--- src/rtl/axis_rgb_to_gray.sv ---
// Purpose : AXI4-Stream pixel stage, 24-bit RGB in -> 8-bit luma replicated on R/G/B out,
//           with SOF tagging, line-length checking and frame-end pulse.
// Latency : two registered stages; a beat presented in cycle c is on m00_axis_* in cycle c+2.
// Backpr. : each stage advances when its downstream slot is empty or draining; at most two
//           beats are absorbed while m00_axis_tready is low, s00_axis_tready follows it combinationally.
//
// Ports:
//   axis_aclk        clock for both stream interfaces
//   axis_areset      synchronous, active-high reset
//   s00_axis_*       input pixel stream: tdata[23:16]=R, [15:8]=G, [7:0]=B, [31:24]/tstrb ignored,
//                    tlast marks the last pixel of a line
//   m00_axis_*       output stream: tdata={8'h00,Y,Y,Y}, tstrb all ones, tlast = input tlast,
//                    tuser = first pixel of a frame
//   len_err          sticky: a line ended with tlast at the wrong column, or ran past the width
//   frame_done       one-cycle pulse on the output handshake of the last pixel of a frame
module axis_rgb_to_gray #(
   parameter int C_S00_AXIS_TDATA_WIDTH = 32,
   parameter int C_M00_AXIS_TDATA_WIDTH = 32,
   parameter int IMAGE_WIDTH            = 640,
   parameter int IMAGE_HEIGHT           = 480,
   parameter int COEF_R                 = 77,
   parameter int COEF_G                 = 150,
   parameter int COEF_B                 = 29
) (
   input  logic                                  axis_aclk,
   input  logic                                  axis_areset,

   input  logic                                  s00_axis_tvalid,
   output logic                                  s00_axis_tready,
   input  logic [C_S00_AXIS_TDATA_WIDTH-1:0]     s00_axis_tdata,
   input  logic [(C_S00_AXIS_TDATA_WIDTH/8)-1:0] s00_axis_tstrb,
   input  logic                                  s00_axis_tlast,

   output logic                                  m00_axis_tvalid,
   input  logic                                  m00_axis_tready,
   output logic [C_M00_AXIS_TDATA_WIDTH-1:0]     m00_axis_tdata,
   output logic [(C_M00_AXIS_TDATA_WIDTH/8)-1:0] m00_axis_tstrb,
   output logic                                  m00_axis_tlast,
   output logic                                  m00_axis_tuser,

   output logic                                  len_err,
   output logic                                  frame_done
);

   // Only the 32-bit stream width is meaningful for this stage; the width
   // parameters exist so the block drops into the existing stream fabric.

   localparam logic [9:0]  LAST_COL = 10'(IMAGE_WIDTH - 1);
   localparam logic [8:0]  LAST_ROW = 9'(IMAGE_HEIGHT - 1);

   // Coefficients are held at 16 bits so each product is a clean 16x16->16
   // multiply; the weights sum to 256 so every product fits in 16 bits.
   localparam logic [15:0] K_R = 16'(COEF_R);
   localparam logic [15:0] K_G = 16'(COEF_G);
   localparam logic [15:0] K_B = 16'(COEF_B);

   // Stage-1 payload: weighted colour products plus the per-beat sideband.
   typedef struct packed {
      logic [15:0] prod_r;
      logic [15:0] prod_g;
      logic [15:0] prod_b;
      logic        last;
      logic        sof;
      logic        eof;
   } s1_t;

   s1_t         s1_dat;
   logic        s1_vld;
   logic        s2_eof;

   logic        s1_adv;
   logic        s2_adv;
   logic        in_hs;
   logic        out_hs;

   logic [9:0]  col_cnt;
   logic [8:0]  row_cnt;
   logic        at_last_col;
   logic        at_last_row;
   logic        line_end;
   logic        in_sof;
   logic        in_eof;

   logic [7:0]  pix_r;
   logic [7:0]  pix_g;
   logic [7:0]  pix_b;

   logic [16:0] luma_sum;
   logic [7:0]  luma;

   logic        unused_bits;

   // ------------------------------------------------------------------
   // Flow control
   // ------------------------------------------------------------------
   // Stage 2 (the output register) can take new data when empty or when the
   // current beat leaves this cycle; stage 1 likewise relative to stage 2.
   assign s2_adv = !m00_axis_tvalid || m00_axis_tready;
   assign s1_adv = !s1_vld || s2_adv;

   // Held low during reset so nothing is accepted into a pipeline that is
   // being cleared.
   assign s00_axis_tready = s1_adv && !axis_areset;

   assign in_hs  = s00_axis_tvalid && s00_axis_tready;
   assign out_hs = m00_axis_tvalid && m00_axis_tready;

   // ------------------------------------------------------------------
   // Frame position tracking
   // ------------------------------------------------------------------
   assign at_last_col = (col_cnt == LAST_COL);
   assign at_last_row = (row_cnt == LAST_ROW);

   // A line closes either on the upstream tlast or, if tlast never comes,
   // on reaching the configured width, so one bad line cannot shift the
   // row count of the rest of the frame.
   assign line_end = s00_axis_tlast || at_last_col;
   assign in_sof   = (row_cnt == 9'd0) && (col_cnt == 10'd0);
   assign in_eof   = line_end && at_last_row;

   always_ff @(posedge axis_aclk) begin
      if (axis_areset) begin
         col_cnt <= '0;
         row_cnt <= '0;
         len_err <= 1'b0;
      end else if (in_hs) begin
         if (line_end) begin
            col_cnt <= '0;
            row_cnt <= at_last_row ? 9'd0 : row_cnt + 9'd1;
            // tlast and the width counter disagree: short line (tlast early)
            // or long line (width reached without tlast).
            if (s00_axis_tlast != at_last_col) begin
               len_err <= 1'b1;
            end
         end else begin
            col_cnt <= col_cnt + 10'd1;
         end
      end
   end

   // ------------------------------------------------------------------
   // Stage 1: weighted products
   // ------------------------------------------------------------------
   assign pix_r = s00_axis_tdata[23:16];
   assign pix_g = s00_axis_tdata[15:8];
   assign pix_b = s00_axis_tdata[7:0];

   always_ff @(posedge axis_aclk) begin
      if (axis_areset) begin
         s1_vld <= 1'b0;
         s1_dat <= '0;
      end else if (s1_adv) begin
         s1_vld <= s00_axis_tvalid;
         // s1_adv with tvalid outside reset is exactly an input handshake.
         if (s00_axis_tvalid) begin
            s1_dat.prod_r <= K_R * {8'h00, pix_r};
            s1_dat.prod_g <= K_G * {8'h00, pix_g};
            s1_dat.prod_b <= K_B * {8'h00, pix_b};
            s1_dat.last   <= s00_axis_tlast;
            s1_dat.sof    <= in_sof;
            s1_dat.eof    <= in_eof;
         end
      end
   end

   // ------------------------------------------------------------------
   // Stage 2: sum, round to nearest, scale by 1/256
   // ------------------------------------------------------------------
   // With weights summing to 256 the rounded sum is at most 255*256+128,
   // so bit 16 is always zero and Y needs no saturation.
   assign luma_sum = {1'b0, s1_dat.prod_r}
                   + {1'b0, s1_dat.prod_g}
                   + {1'b0, s1_dat.prod_b}
                   + 17'd128;
   assign luma     = luma_sum[15:8];

   always_ff @(posedge axis_aclk) begin
      if (axis_areset) begin
         m00_axis_tvalid <= 1'b0;
         m00_axis_tdata  <= '0;
         m00_axis_tlast  <= 1'b0;
         m00_axis_tuser  <= 1'b0;
         s2_eof          <= 1'b0;
      end else if (s2_adv) begin
         m00_axis_tvalid <= s1_vld;
         // Payload only loads with a real beat, so the outputs hold their
         // value through any stall.
         if (s1_vld) begin
            m00_axis_tdata <= {8'h00, luma, luma, luma};
            m00_axis_tlast <= s1_dat.last;
            m00_axis_tuser <= s1_dat.sof;
            s2_eof         <= s1_dat.eof;
         end
      end
   end

   assign m00_axis_tstrb = '1;

   // Pulses in the cycle the last pixel of the frame is taken downstream.
   assign frame_done = out_hs && s2_eof && !axis_areset;

   // Input bits that carry nothing for this stage, and the always-zero top
   // bit of the rounded sum.
   assign unused_bits = ^{s00_axis_tstrb,
                          s00_axis_tdata[C_S00_AXIS_TDATA_WIDTH-1:24],
                          luma_sum[16]};

endmodule

--- config.mk ---
export PLATFORM = ihp-sg13g2
export DESIGN_NAME = axis_rgb_to_gray
export DESIGN_NICKNAME = d
export VERILOG_FILES = /design/src/rtl/axis_rgb_to_gray.sv
export SDC_FILE = /design/constraint.sdc
export NUM_CORES = 1
export LEC_CHECK = 0
export BUFFER_PORTS_ARGS = -buffer_cell sg13g2_buf_2
export CAP_MARGIN = 20
export CORE_ASPECT_RATIO = 1.25
export CORE_MARGIN = 18
export CORE_UTILIZATION = 56
export DETAILED_ROUTE_END_ITERATION = 7
export GPL_ROUTABILITY_DRIVEN = 0
export PLACE_DENSITY = 0.79
export SYNTH_ARGS = -nofsm -noshare
export SYNTH_HDL_FRONTEND = slang
export SYNTH_SLANG_ARGS = --single-unit
export TNS_END_PERCENT = 1
--- constraint.sdc ---
create_clock -name axis_aclk -period 2.2 [get_ports axis_aclk]
set_input_delay 0.44 -clock axis_aclk [delete_from_list [all_inputs] [get_ports axis_aclk]]
set_output_delay 0.44 -clock axis_aclk [all_outputs]
set_load 0.02 [all_outputs]
==> results of run 1 <==
[sequential cells by signal, indices dropped and copies added, names as in the netlist]
signal	cells
m00_axis_tvalid	1
m00_axis_tuser	1
m00_axis_tlast	1
s1_vld	1
m00_axis_tdata	8
row_cnt	9
s2_eof	1
s1_dat	46
col_cnt	10
len_err	1
[Yosys cell counts, drive strengths merged]
| master | number |
|---|---|
| dfrbpq | 79 |
| a21oi | 127 |
| nor3 | 40 |
| mux4 | 1 |
| and4 | 3 |
| or2 | 15 |
| nor2 | 113 |
| mux2 | 13 |
| buf | 126 |
| a21o | 17 |
| nand2b | 32 |
| nand2 | 131 |
| a22oi | 28 |
| and2 | 18 |
| o21ai | 110 |
| nand4 | 11 |
| nor4 | 19 |
| inv | 43 |
| or4 | 1 |
| and3 | 9 |
| xor2 | 35 |
| nand3b | 13 |
| a221oi | 17 |
| tielo | 1 |
| nand3 | 36 |
| nor2b | 16 |
| or3 | 7 |
| xnor2 | 92 |
| tiehi | 1 |
[routing by layer]
layer | up-vias | wire length [um]
Metal1 | 4246 | -
Metal5 | - | 0
Metal3 | 223 | 11200
Metal4 | 0 | 1130
Metal2 | 3557 | 14900
[metrics by stage]
stage          setup WS (ns)  power [uW]  instance area, um2  utilization (%)  setup TNS (ns)
6_report               0.174        5070               16200             65.8               0
5_1_grt             0.000333        5310               16200             65.8               0
4_1_cts                0.103        5070               16200             65.7               0
3_5_place_dp         -0.0450        3500               15400             62.6         -0.0450
3_3_place_gp          0.0411        3470               15400             62.6               0
2_1_floorplan         0.0423        3210               14800                -               0
[worst min-delay path: stages (launching register included)]
cell	delay [ns]
dfrbpq_1	0.18
nand2_1	0.04
a21oi_1	0.05
[cell families (layout without fill, tap and decap cells)]
kind of cell,Yosys count,after routing
flip-flops,79,79
buffers and inverters,169,270
AO/OA/AOI/OAI,299,299
multiplexers,14,14
XOR/XNOR,127,127
other,2,91
AND/OR/NAND/NOR,464,464
[cell type report]
class | count | area share, %
Clock buffer | 17 | 4.63
Clock inverter | 1 | 0.0336
Inverter | 43 | 1.45
Multi-Input combinational cell | 904 | 55.7
Sequential cell | 79 | 23.9
Tie cell | 91 | 4.08
Timing Repair Buffer | 209 | 10.2
[power by group]
part	internal [uW]	total, uW	switching [uW]
logic	567	1350	781
clock network	1090	1550	464
registers	2090	2170	82.2
[worst max path at each step]
stage | depth (start not counted) | to
floorplan | 13 | s1_dat[48]
global placement | 13 | s1_dat[47]
detailed placement | 13 | s1_dat[48]
CTS | 12 | m00_axis_tdata[15]
global route | 12 | m00_axis_tdata[15]
finish | 12 | m00_axis_tdata[15]
[what timing repair did]
action	4_1_cts	5_1_grt
setup buffers	0	2
gates resized for setup	0	4
endpoints found under the setup margin	0	5
[placed cells by master (no fill, tap or decap), types with 16 or more instances in the layout]
cell type	synthesis	routed
buf_1	104	145
nand2_1	130	130
a21oi_1	125	125
nor2_1	112	111
o21ai_1	110	110
xnor2_1	92	92
tiehi	1	83
dfrbpq_1	79	77
buf_2	14	63
inv_1	43	44
nor3_1	40	40
nand3_1	36	36
xor2_1	35	35
nand2b_1	32	32
a22oi_1	28	28
nor4_1	18	18
and2_1	18	17
a21o_1	17	17
a221oi_1	17	17
buf_16	0	16
==> metrics.txt, run 1 <==
routed vias 8026; CP cell instances xor2_1 -> xor2_1 -> nor4_1 -> o21ai_1 -> a221oi_1 -> buf_1 -> o21ai_1 -> nand3_1 -> a221oi_1 -> and2_2 -> mux2_1 -> a221oi_1; DR vias/cell 5.97; initial antenna violation count 0; multi-input logic area approximately 9000 um2; Clock Sinks 79; Non-Filler Instances between 1000 and 1500; Initial Utilization 57.5%; vias in the first global route 7723; max cap viols 0; Max rail drop VDD 10.8 mV; Max Clk Rate ~500 MHz; CP delay by family, top compound AO/OA/AOI/OAI gates; CTS tree done; crit path from s1_dat[25]; post-synth top area share 27.3%; Root Driver buf_8; Tap Count 0; main combinational cell family by area after synthesis simple AND/OR/NAND/NOR gates; Metal4 Use GR 0.317%; first-pass GRT wire length 45000 um; post-DP HPWL 21300 um; final setup violation count 0; Fillers 1351; r2r worst-path depth 12; die area about 38000 um2; Antenna Cells 0; pins over their fanout limit 1; worst hold stages 2; Area Overhead vs Synth 14.3%; worst skew pair latency 0.30 ns; top post-synthesis cells by area dfrbpq_1 27%, xnor2_1 9.4%, a21oi_1 8.0%; largest net degree at the start of global routing 17; Metal3 global-route usage 14.1%; Slew @ Worst Pin 0.414 ns; Final Hold Viols 0; CP max FO 4; Clock H-tree levels 4; Cell Count Post-Placement 1324; gr usage total 9.69%; # hold bufs at CTS 0; TritonCTS buffer count 17; power per cell area 313 nW/um2; P_leak approximately 0.6 uW; GRT overflow 0; Max Buffers Root-to-Sink 2; class of the worst hold path reg2reg; # IOs 83; Rel. slew slack a little over four fifths; Rows 46; Setup CP Type reg2reg; Critical-path top delay cell dfrbpq_1; RSZ-0062 raised after global routing false; Reg2Reg Setup Slack 0.17 ns; Req. time, crit path 2.36 ns; CP Capture Type flip-flop; cell mode on critical path a221oi_1; min Tclk post-route 2.03 ns; arrival time at the worst endpoint 2.19 ns; post-route ant nets 0; CORE AREA 24600 um2; failing checks max-fanout violations; sequential area share after synthesis 27.3%; Buffers & Inverters on Critical Path 1; hold endpoint m00_axis_tuser; mux cell area share after synthesis 1.93%; Max Slew Vio Count 0; Period Utilization, post-route between 90 and 100%; register area 3870 um2; GR Layer Usage Metal2 25.6%; xor/xnor cell area share of the yosys netlist roughly an eighth; ratio of cells with drive above 1 in the final layout under 10%; area share of and/or/nand/nor cells after synthesis between 20 and 30%; Worst path max stage delay approximately 0.22 ns; Die Span Y 214 um; Compound-Gate Fraction of Synth Area between 20 and 25%; chip width 178 um; Mapped Area 14200 um2; Yosys cell types 38; drt pass-1 iters 5; min-delay src s1_dat[1]; post-synthesis cell count 1154; DR DRC count 0; routed wire length 27200 um; worst hold slack 0.292 ns; iteration-0 DRC count of the detailed router roughly 550; cell taking the most area after synthesis dfrbpq_1; Syn Area/Cell 12.3 um2; status finished with violations; clock transition at the registers of the reported paths 0.03 ns; crit start category flip-flop; R2R Path End m00_axis_tdata[15]; final net count 1386; Seq cells post-synth slightly below 80; Top Usage Layer GRT Metal2; R2R Path Start s1_dat[25]; # port buffers between 50 and 60; routed length per instance 20.3 um; Yosys warnings 1; worst clock skew 0.0109 ns
Note: power is estimated with default switching activity, not from simulation.
==> run 2, diff against run 1 <==
--- a/config.mk
+++ b/config.mk
@@ -5,11 +5,13 @@
 export SDC_FILE = /design/constraint.sdc
 export NUM_CORES = 1
 export LEC_CHECK = 0
+export ABC_AREA = 1
 export BUFFER_PORTS_ARGS = -buffer_cell sg13g2_buf_2
 export CAP_MARGIN = 20
 export CORE_ASPECT_RATIO = 1.25
 export CORE_MARGIN = 18
-export CORE_UTILIZATION = 56
+export CORE_UTILIZATION = 55
+export CTS_CLUSTER_DIAMETER = 150
 export DETAILED_ROUTE_END_ITERATION = 7
 export GPL_ROUTABILITY_DRIVEN = 0
 export PLACE_DENSITY = 0.79
==> metrics.txt, run 2 <==
Sequential Power Share 42.2% (was 42.8%); clock transition at the registers of the reported paths 0.03 ns (about the same); Req. time, crit path 2.37 ns (was 2.36 ns); die area 35500 um2 (was 38100 um2); Worst path max stage delay 0.23 ns (was 0.22 ns); cell taking the most area after synthesis dfrbpq_1 (unchanged); CP Capture Type flip-flop (unchanged); Max Clk Rate 524 MHz (was 494 MHz); CP delay by family, top simple AND/OR/NAND/NOR gates (was compound AO/OA/AOI/OAI gates); chip width 172 um (was 178 um); routed vias 6213 (was 8026); CORE AREA 22500 um2 (was 24600 um2); worst skew pair latency 0.30 ns (about the same); Max Buffers Root-to-Sink 2 (unchanged); pins over their fanout limit 1 (unchanged); post-synthesis cell count 1039 (was 1154); iteration-0 DRC count of the detailed router 322 (was 547); register area 3870 um2 (about the same); Buffers & Inverters on Critical Path 1 (unchanged); power per cell area 367 nW/um2 (was 313 nW/um2); Area Overhead vs Synth 11.2% (was 14.3%); top post-synthesis cells by area dfrbpq_1 30%, nand2_1 9.3%, xnor2_1 9.0% (was dfrbpq_1 27%, xnor2_1 9.4%, a21oi_1 8.0%); most flop-heavy register s1_dat (unchanged); routed length per instance 17.6 um (was 20.3 um); P_leak 0.585 uW (was 0.601 uW); Setup Fix Bufs, Post-CTS 0 (unchanged); post-DP HPWL 17300 um (was 21300 um); drt pass-1 iters 5 (unchanged); min Tclk post-route 1.91 ns (was 2.03 ns); Rows 44 (was 46); final setup violation count 0 (unchanged); CP cell instances inv_1 -> o21ai_1 -> xnor2_1 -> xnor2_1 -> nand2_1 -> nand2_1 -> nor2_2 -> nand2_1 -> a21oi_1 -> nand2b_1 -> nand3_1 -> nand2_1 -> nand3_1 -> nand2_1 -> nand2_1 -> nor2_1 -> nor2_1 -> a21oi_1 (was xor2_1 -> xor2_1 -> nor4_1 -> o21ai_1 -> a221oi_1 -> buf_1 -> o21ai_1 -> nand3_1 -> a221oi_1 -> and2_2 -> mux2_1 -> a221oi_1); CTS tree done (unchanged); Seq cells post-synth 79 (unchanged); class of the worst hold path reg2reg (unchanged); Setup CP Type reg2reg (unchanged); worst hold slack 0.285 ns (was 0.292 ns); TritonCTS buffer count 17 (unchanged); arrival time at the worst endpoint 2.08 ns (was 2.19 ns); RSZ-0062 raised after global routing false (unchanged); Die Span Y 206 um (was 214 um); Period Utilization, post-route 86.8% (was 92.1%); Max rail drop VDD 6.01 mV (was 10.8 mV); Mapped Area 12700 um2 (was 14200 um2); Critical-path top delay cell dfrbpq_1 (unchanged); GRT overflow 0 (unchanged); combinational power share 28.1% (was 26.6%); synth cell count leaders 163 x nand2_1, 131 x inv_1, 104 x o21ai_1, 102 x nor2_1 (was 130 x nand2_1, 125 x a21oi_1, 112 x nor2_1, 110 x o21ai_1, 104 x buf_1); top flop regs s1_dat x46, col_cnt x10, row_cnt x9 (unchanged); fin area 14200 um2 (was 16200 um2); # IOs 83 (unchanged); Resized Gates After CTS 0 (unchanged); P_sw 1400 uW (was 1330 uW); # hold bufs at CTS 0 (unchanged); top-count cell post-synth nand2_1 (unchanged); Antenna Cells 0 (unchanged); DR DRC count 0 (unchanged); max cap viols 0 (unchanged); most frequent cells in the layout 163 x nand2_1, 132 x inv_1, 104 x o21ai_1 (was 145 x buf_1, 130 x nand2_1, 125 x a21oi_1); crit start category flip-flop (unchanged); sequential area share after synthesis 30.4% (was 27.3%); # port buffers 58 (unchanged); final net count 1222 (was 1386); vias in the first global route 6122 (was 7723); utilization after layout 62.9% (was 65.8%); CP max FO 3 (was 4); multi-input logic area 7260 um2 (was 9020 um2); Root Driver buf_8 (unchanged); gr usage total 8.07% (was 9.69%); Clock H-tree levels 4 (unchanged); xor/xnor cell area share of the yosys netlist 13.5% (was 13.0%); DR vias/cell 5.27 (was 5.97); Compound-Gate Fraction of Synth Area 13.8% (was 20.7%); Area after DPL 13400 um2 (was 15400 um2); Clock Sinks 79 (unchanged); worst clock skew 0.0121 ns (was 0.0109 ns); initial antenna violation count 0 (unchanged); most common cell after layout, fill and taps aside nand2_1 (was buf_1); Yosys warnings 1 (unchanged); Final Hold Viols 0 (unchanged); post-route ant nets 0 (unchanged); area share of and/or/nand/nor cells after synthesis 29.8% (was 28.0%); post-synth top area share 30.4% (was 27.3%); Final TNS setup 0 ns (unchanged); first-pass GRT wire length 34300 um (was 45000 um); failing checks max-fanout violations (unchanged); main combinational cell family by area after synthesis simple AND/OR/NAND/NOR gates (unchanged); ys flop type dfrbpq_1 (unchanged); Int Power 3800 uW (was 3740 uW); ratio of cells with drive above 1 in the final layout 11.9% (was 6.85%); Fillers 1262 (was 1351); largest net degree at the start of global routing 17 (unchanged); Yosys cell types 38 (unchanged); Max Slew Vio Count 0 (unchanged); max reg flops 46 (unchanged); Clk pwr share 29.8% (was 30.6%); Slew @ Worst Pin 0.271 ns (was 0.414 ns); mux cell area share after synthesis 0% (was 1.93%); Rel. slew slack 89.2% (was 83.5%); Tap Count 0 (unchanged); status finished with violations (unchanged); routed wire length 20800 um (was 27200 um); Net Sw Frac 26.9% (was 26.2%); Syn Area/Cell 12.3 um2 (about the same); Initial Utilization 56.5% (was 57.5%); cell mode on critical path nand2_1 (was a221oi_1)
run 2: logic make-up (layout without fill, tap and decap cells):
group,Yosys count,after routing
buffers and inverters,203,255
xor gates and xnor gates,118,118
DFF,79,79
AOI/OAI and AO/OA,185,185
other,2,91
and+or+nand+nor,452,452
run 2: worst paths after layout:
path / startpoint / end / slack [ns] / cells after the start
max: s1_dat[41] / m00_axis_tdata[22] / 0.29 / 18
min: m00_axis_tuser / m00_axis_tuser / 0.28 / 2
max reg2reg: s1_dat[41] / m00_axis_tdata[22] / 0.29 / 18
min reg2reg: m00_axis_tuser / m00_axis_tuser / 0.28 / 2
run 2: metrics by stage:
stage	instances	total power, uW	worst slack (ns)
5_1_grt	1180	5460	0.0889
4_1_cts	1180	5220	0.304
6_report	1180	5200	0.290
3_5_place_dp	1162	3660	0.0112
2_1_floorplan	1128	3420	0.257
3_3_place_gp	1162	3620	0.0639
run 2: worst min-delay path: cells and delay by family (launching register included):
kind / cells / cell delay, ns
AO/OA/AOI/OAI: 1 / 0.05
flip-flops: 1 / 0.17
buffers and inverters: 1 / 0.03
run 2: layer usage:
layer	track usage, %	routed length [um]	up-vias
Metal3	11.8	8300	111
Metal2	21.3	11700	2612
Metal5	0	0	-
Metal4	0.113	780	0
Metal1	-	-	3490
run 2: final cells by class:
cell class                      instances  share of cell area (%)
Multi-Input combinational cell        755                    51.3
Sequential cell                        79                    27.3
Inverter                              142                    5.78
Timing Repair Buffer                   95                    5.61
Clock buffer                           17                    5.29
Tie cell                               91                    4.66
Clock inverter                          1                  0.0384
run 2: power groups by stage:
| stage | Clock (uW) | Sequential [uW] | Combinational (uW) |
|---|---|---|---|
| after global routing | 1620 | 2210 | 1630 |
| after CTS | 1570 | 2190 | 1460 |
| after detailed placement | 0 | 2210 | 1450 |
| final | 1550 | 2190 | 1460 |
| after floorplan | 0 | 2200 | 1220 |
| after global placement | 0 | 2210 | 1410 |
==> run 3, diff against run 2 <==
--- a/config.mk
+++ b/config.mk
@@ -11,10 +11,11 @@
 export CORE_ASPECT_RATIO = 1.25
 export CORE_MARGIN = 18
 export CORE_UTILIZATION = 55
-export CTS_CLUSTER_DIAMETER = 150
+export CTS_CLUSTER_DIAMETER = 80
 export DETAILED_ROUTE_END_ITERATION = 7
 export GPL_ROUTABILITY_DRIVEN = 0
 export PLACE_DENSITY = 0.79
+export RECOVER_POWER = 100
 export SYNTH_ARGS = -nofsm -noshare
 export SYNTH_HDL_FRONTEND = slang
 export SYNTH_SLANG_ARGS = --single-unit
==> metrics.txt, run 3 (synthesis results as in run 2) <==
status finished with violations (unchanged); failing checks max-fanout violations (unchanged); class of the worst hold path reg2reg (unchanged); routed vias 6209 (was 6213); most frequent cells in the layout 167 x nand2_1, 133 x inv_1, 104 x nor2_1, 104 x o21ai_1, 83 x tiehi (was 163 x nand2_1, 132 x inv_1, 104 x o21ai_1); Root Driver buf_8 (unchanged); die area 35500 um2 (unchanged); Non-Filler Instances 1180 (unchanged); Setup Fix Bufs, Post-CTS 0 (unchanged); routed wire length 20800 um (about the same); DR WL Metal3 8280 um (was 8300 um); Period Utilization, post-route 89.7% (was 86.8%); drt pass-1 iters 5 (unchanged); CTS tree done (unchanged); iteration-0 DRC count of the detailed router 326 (was 322); Initial Utilization 56.5% (unchanged); critical path endpoint s1_dat[33] (was m00_axis_tdata[22]); Worst path max stage delay 0.20 ns (was 0.23 ns); most flop-heavy register s1_dat (unchanged); GRT overflow 0 (unchanged); CP delay by family, top simple AND/OR/NAND/NOR gates (unchanged); most common cell after layout, fill and taps aside nand2_1 (unchanged); pins over their fanout limit 1 (unchanged); DRT Metal2 WL 11700 um (about the same); # hold bufs at CTS 0 (unchanged); largest net degree at the start of global routing 17 (unchanged); CP cell instances buf_2 -> xor2_1 -> nand2_1 -> o21ai_1 -> xor2_1 -> xnor2_1 -> a21oi_1 -> nand2_2 -> nor2b_1 -> nand2_2 -> o21ai_1 -> nand3_1 -> nand2_2 -> nand2_2 -> nand3_1 -> nand3_1 -> nand2_2 (was inv_1 -> o21ai_1 -> xnor2_1 -> xnor2_1 -> nand2_1 -> nand2_1 -> nor2_2 -> nand2_1 -> a21oi_1 -> nand2b_1 -> nand3_1 -> nand2_1 -> nand3_1 -> nand2_1 -> nand2_1 -> nor2_1 -> nor2_1 -> a21oi_1); max reg flops 46 (unchanged); vias in the first global route 6122 (unchanged); Resized Gates After CTS 0 (unchanged); multi-input logic area 7220 um2 (was 7260 um2); Metal4 routed WL 811 um (was 780 um); DR DRC count 0 (unchanged); post-route ant nets 0 (unchanged); crit path from s00_axis_tdata[13] (was s1_dat[41]); R2R Path End m00_axis_tdata[22] (unchanged); min Tclk post-route 1.97 ns (was 1.91 ns); Final Hold Viols 0 (unchanged); Antenna Cells 0 (unchanged); CP Capture Type flip-flop (unchanged); register area 3870 um2 (unchanged); Critical-path top delay cell nor2b_1 (was dfrbpq_1); # IOs 83 (unchanged); # port buffers 58 (unchanged); P_leak 0.586 uW (was 0.585 uW); top flop regs s1_dat x46, col_cnt x10, row_cnt x9 (unchanged); Req. time, crit path 2.37 ns (about the same); ratio of cells with drive above 1 in the final layout 8.14% (was 11.9%); Area Overhead vs Synth 10.4% (was 11.2%); max cap viols 0 (unchanged); Max Buffers Root-to-Sink 2 (unchanged); Rows 44 (unchanged); Max rail drop VDD 5.74 mV (was 6.01 mV); post-DP HPWL 17300 um (unchanged); Reg2Reg Setup Slack 0.29 ns (about the same); initial antenna violation count 0 (unchanged); Max Slew Vio Count 0 (unchanged); Final TNS setup 0 ns (unchanged); worst clock skew 0.0115 ns (was 0.0121 ns); Clock Sinks 79 (unchanged); crit start category input pin (was flip-flop); cell mode on critical path nand2_2 (was nand2_1); Setup CP Type in2reg (was reg2reg); first-pass GRT wire length 34300 um (unchanged); Buffers & Inverters on Critical Path 1 (unchanged); final net count 1222 (unchanged); r2r worst-path depth 18 (unchanged); TritonCTS buffer count 17 (unchanged); R2R Path Start s1_dat[41] (unchanged); Cell Count Post-Placement 1162 (unchanged); clock transition at the registers of the reported paths 0.03 ns (about the same); Die Span Y 206 um (unchanged); worst skew pair latency 0.30 ns (about the same); Slew @ Worst Pin 0.287 ns (was 0.271 ns); arrival time at the worst endpoint 2.14 ns (was 2.08 ns); gr usage total 8.07% (unchanged); Fillers 1288 (was 1262); Tap Count 0 (unchanged); chip width 172 um (unchanged); Max Clk Rate 507 MHz (was 524 MHz); Clock H-tree levels 4 (unchanged); DR vias/cell 5.26 (was 5.27); Worst path depth 17 (was 18); final setup violation count 0 (unchanged); CP max FO 5 (was 3); Rel. slew slack 88.6% (was 89.2%); CORE AREA 22500 um2 (unchanged); routed length per instance 17.6 um (about the same); RSZ-0062 raised after global routing false (unchanged); power per cell area 368 nW/um2 (was 367 nW/um2)
==> run 3: cell count changes in the layout (fill, tap and decap cells not counted), moves of 3 or more <==
cell	delta
buf_1	+33
buf_2	-33
nand2_1	+4
nand2_2	-4
a21oi_1	+3
a21oi_2	-3
==> run 3: power by group <==
part / internal (uW) / switching [uW] / total, uW
Clock: 1090 / 459 / 1550
Sequential: 2120 / 71.6 / 2190
Combinational: 574 / 859 / 1430
Total: 3780 / 1390 / 5170
==> run 3: worst register-to-register path, delay by kind of cell, from the launching register on <==
family	cells	stage delay, ns
and+or+nand+nor	12	0.86
AOI/OAI and AO/OA	3	0.32
DFF	1	0.23
buffers and inverters	1	0.06
xor gates and xnor gates	2	0.30
==> run 3: metrics by stage <==
stage	area [um2]	setup WS [ns]	utilization, %	hold WS (ns)	power, uW
2_1_floorplan	13400	0.257	-	0.268	3420
3_3_place_gp	13400	0.0639	59.6	0.277	3620
3_5_place_dp	13400	0.0112	59.6	0.280	3660
4_1_cts	14200	0.304	62.9	0.291	5220
5_1_grt	14100	0.0559	62.4	0.307	5430
6_report	14100	0.227	62.4	0.283	5170
==> run 3: how the worst min path moves through the flow <==
stage,start,to,cells past startpoint,slack (ns)
2_1_floorplan,s1_dat[47],s1_dat[47],2,0.27
3_3_place_gp,m00_axis_tlast,m00_axis_tlast,2,0.28
3_5_place_dp,m00_axis_tuser,m00_axis_tuser,2,0.28
4_1_cts,m00_axis_tuser,m00_axis_tuser,2,0.29
5_1_grt,s1_dat[1],s1_dat[1],2,0.31
6_report,m00_axis_tuser,m00_axis_tuser,2,0.28
==> run 3: area by class of cell <==
class / instances / share of cell area (%)
Inverter: 142 / 5.81
Tie cell: 91 / 4.70
Multi-Input combinational cell: 755 / 51.4
Clock inverter: 1 / 0.0387
Timing Repair Buffer: 95 / 5.23
Clock buffer: 17 / 5.33
Sequential cell: 79 / 27.5
==> run 3: metal layers <==
metal | global-route usage, % | vias up | part of all wire, %
Metal5 | 0 | - | 0
Metal4 | 0.113 | 0 | 3.9
Metal3 | 11.8 | 125 | 40
Metal2 | 21.3 | 2593 | 56
Metal1 | - | 3491 | -
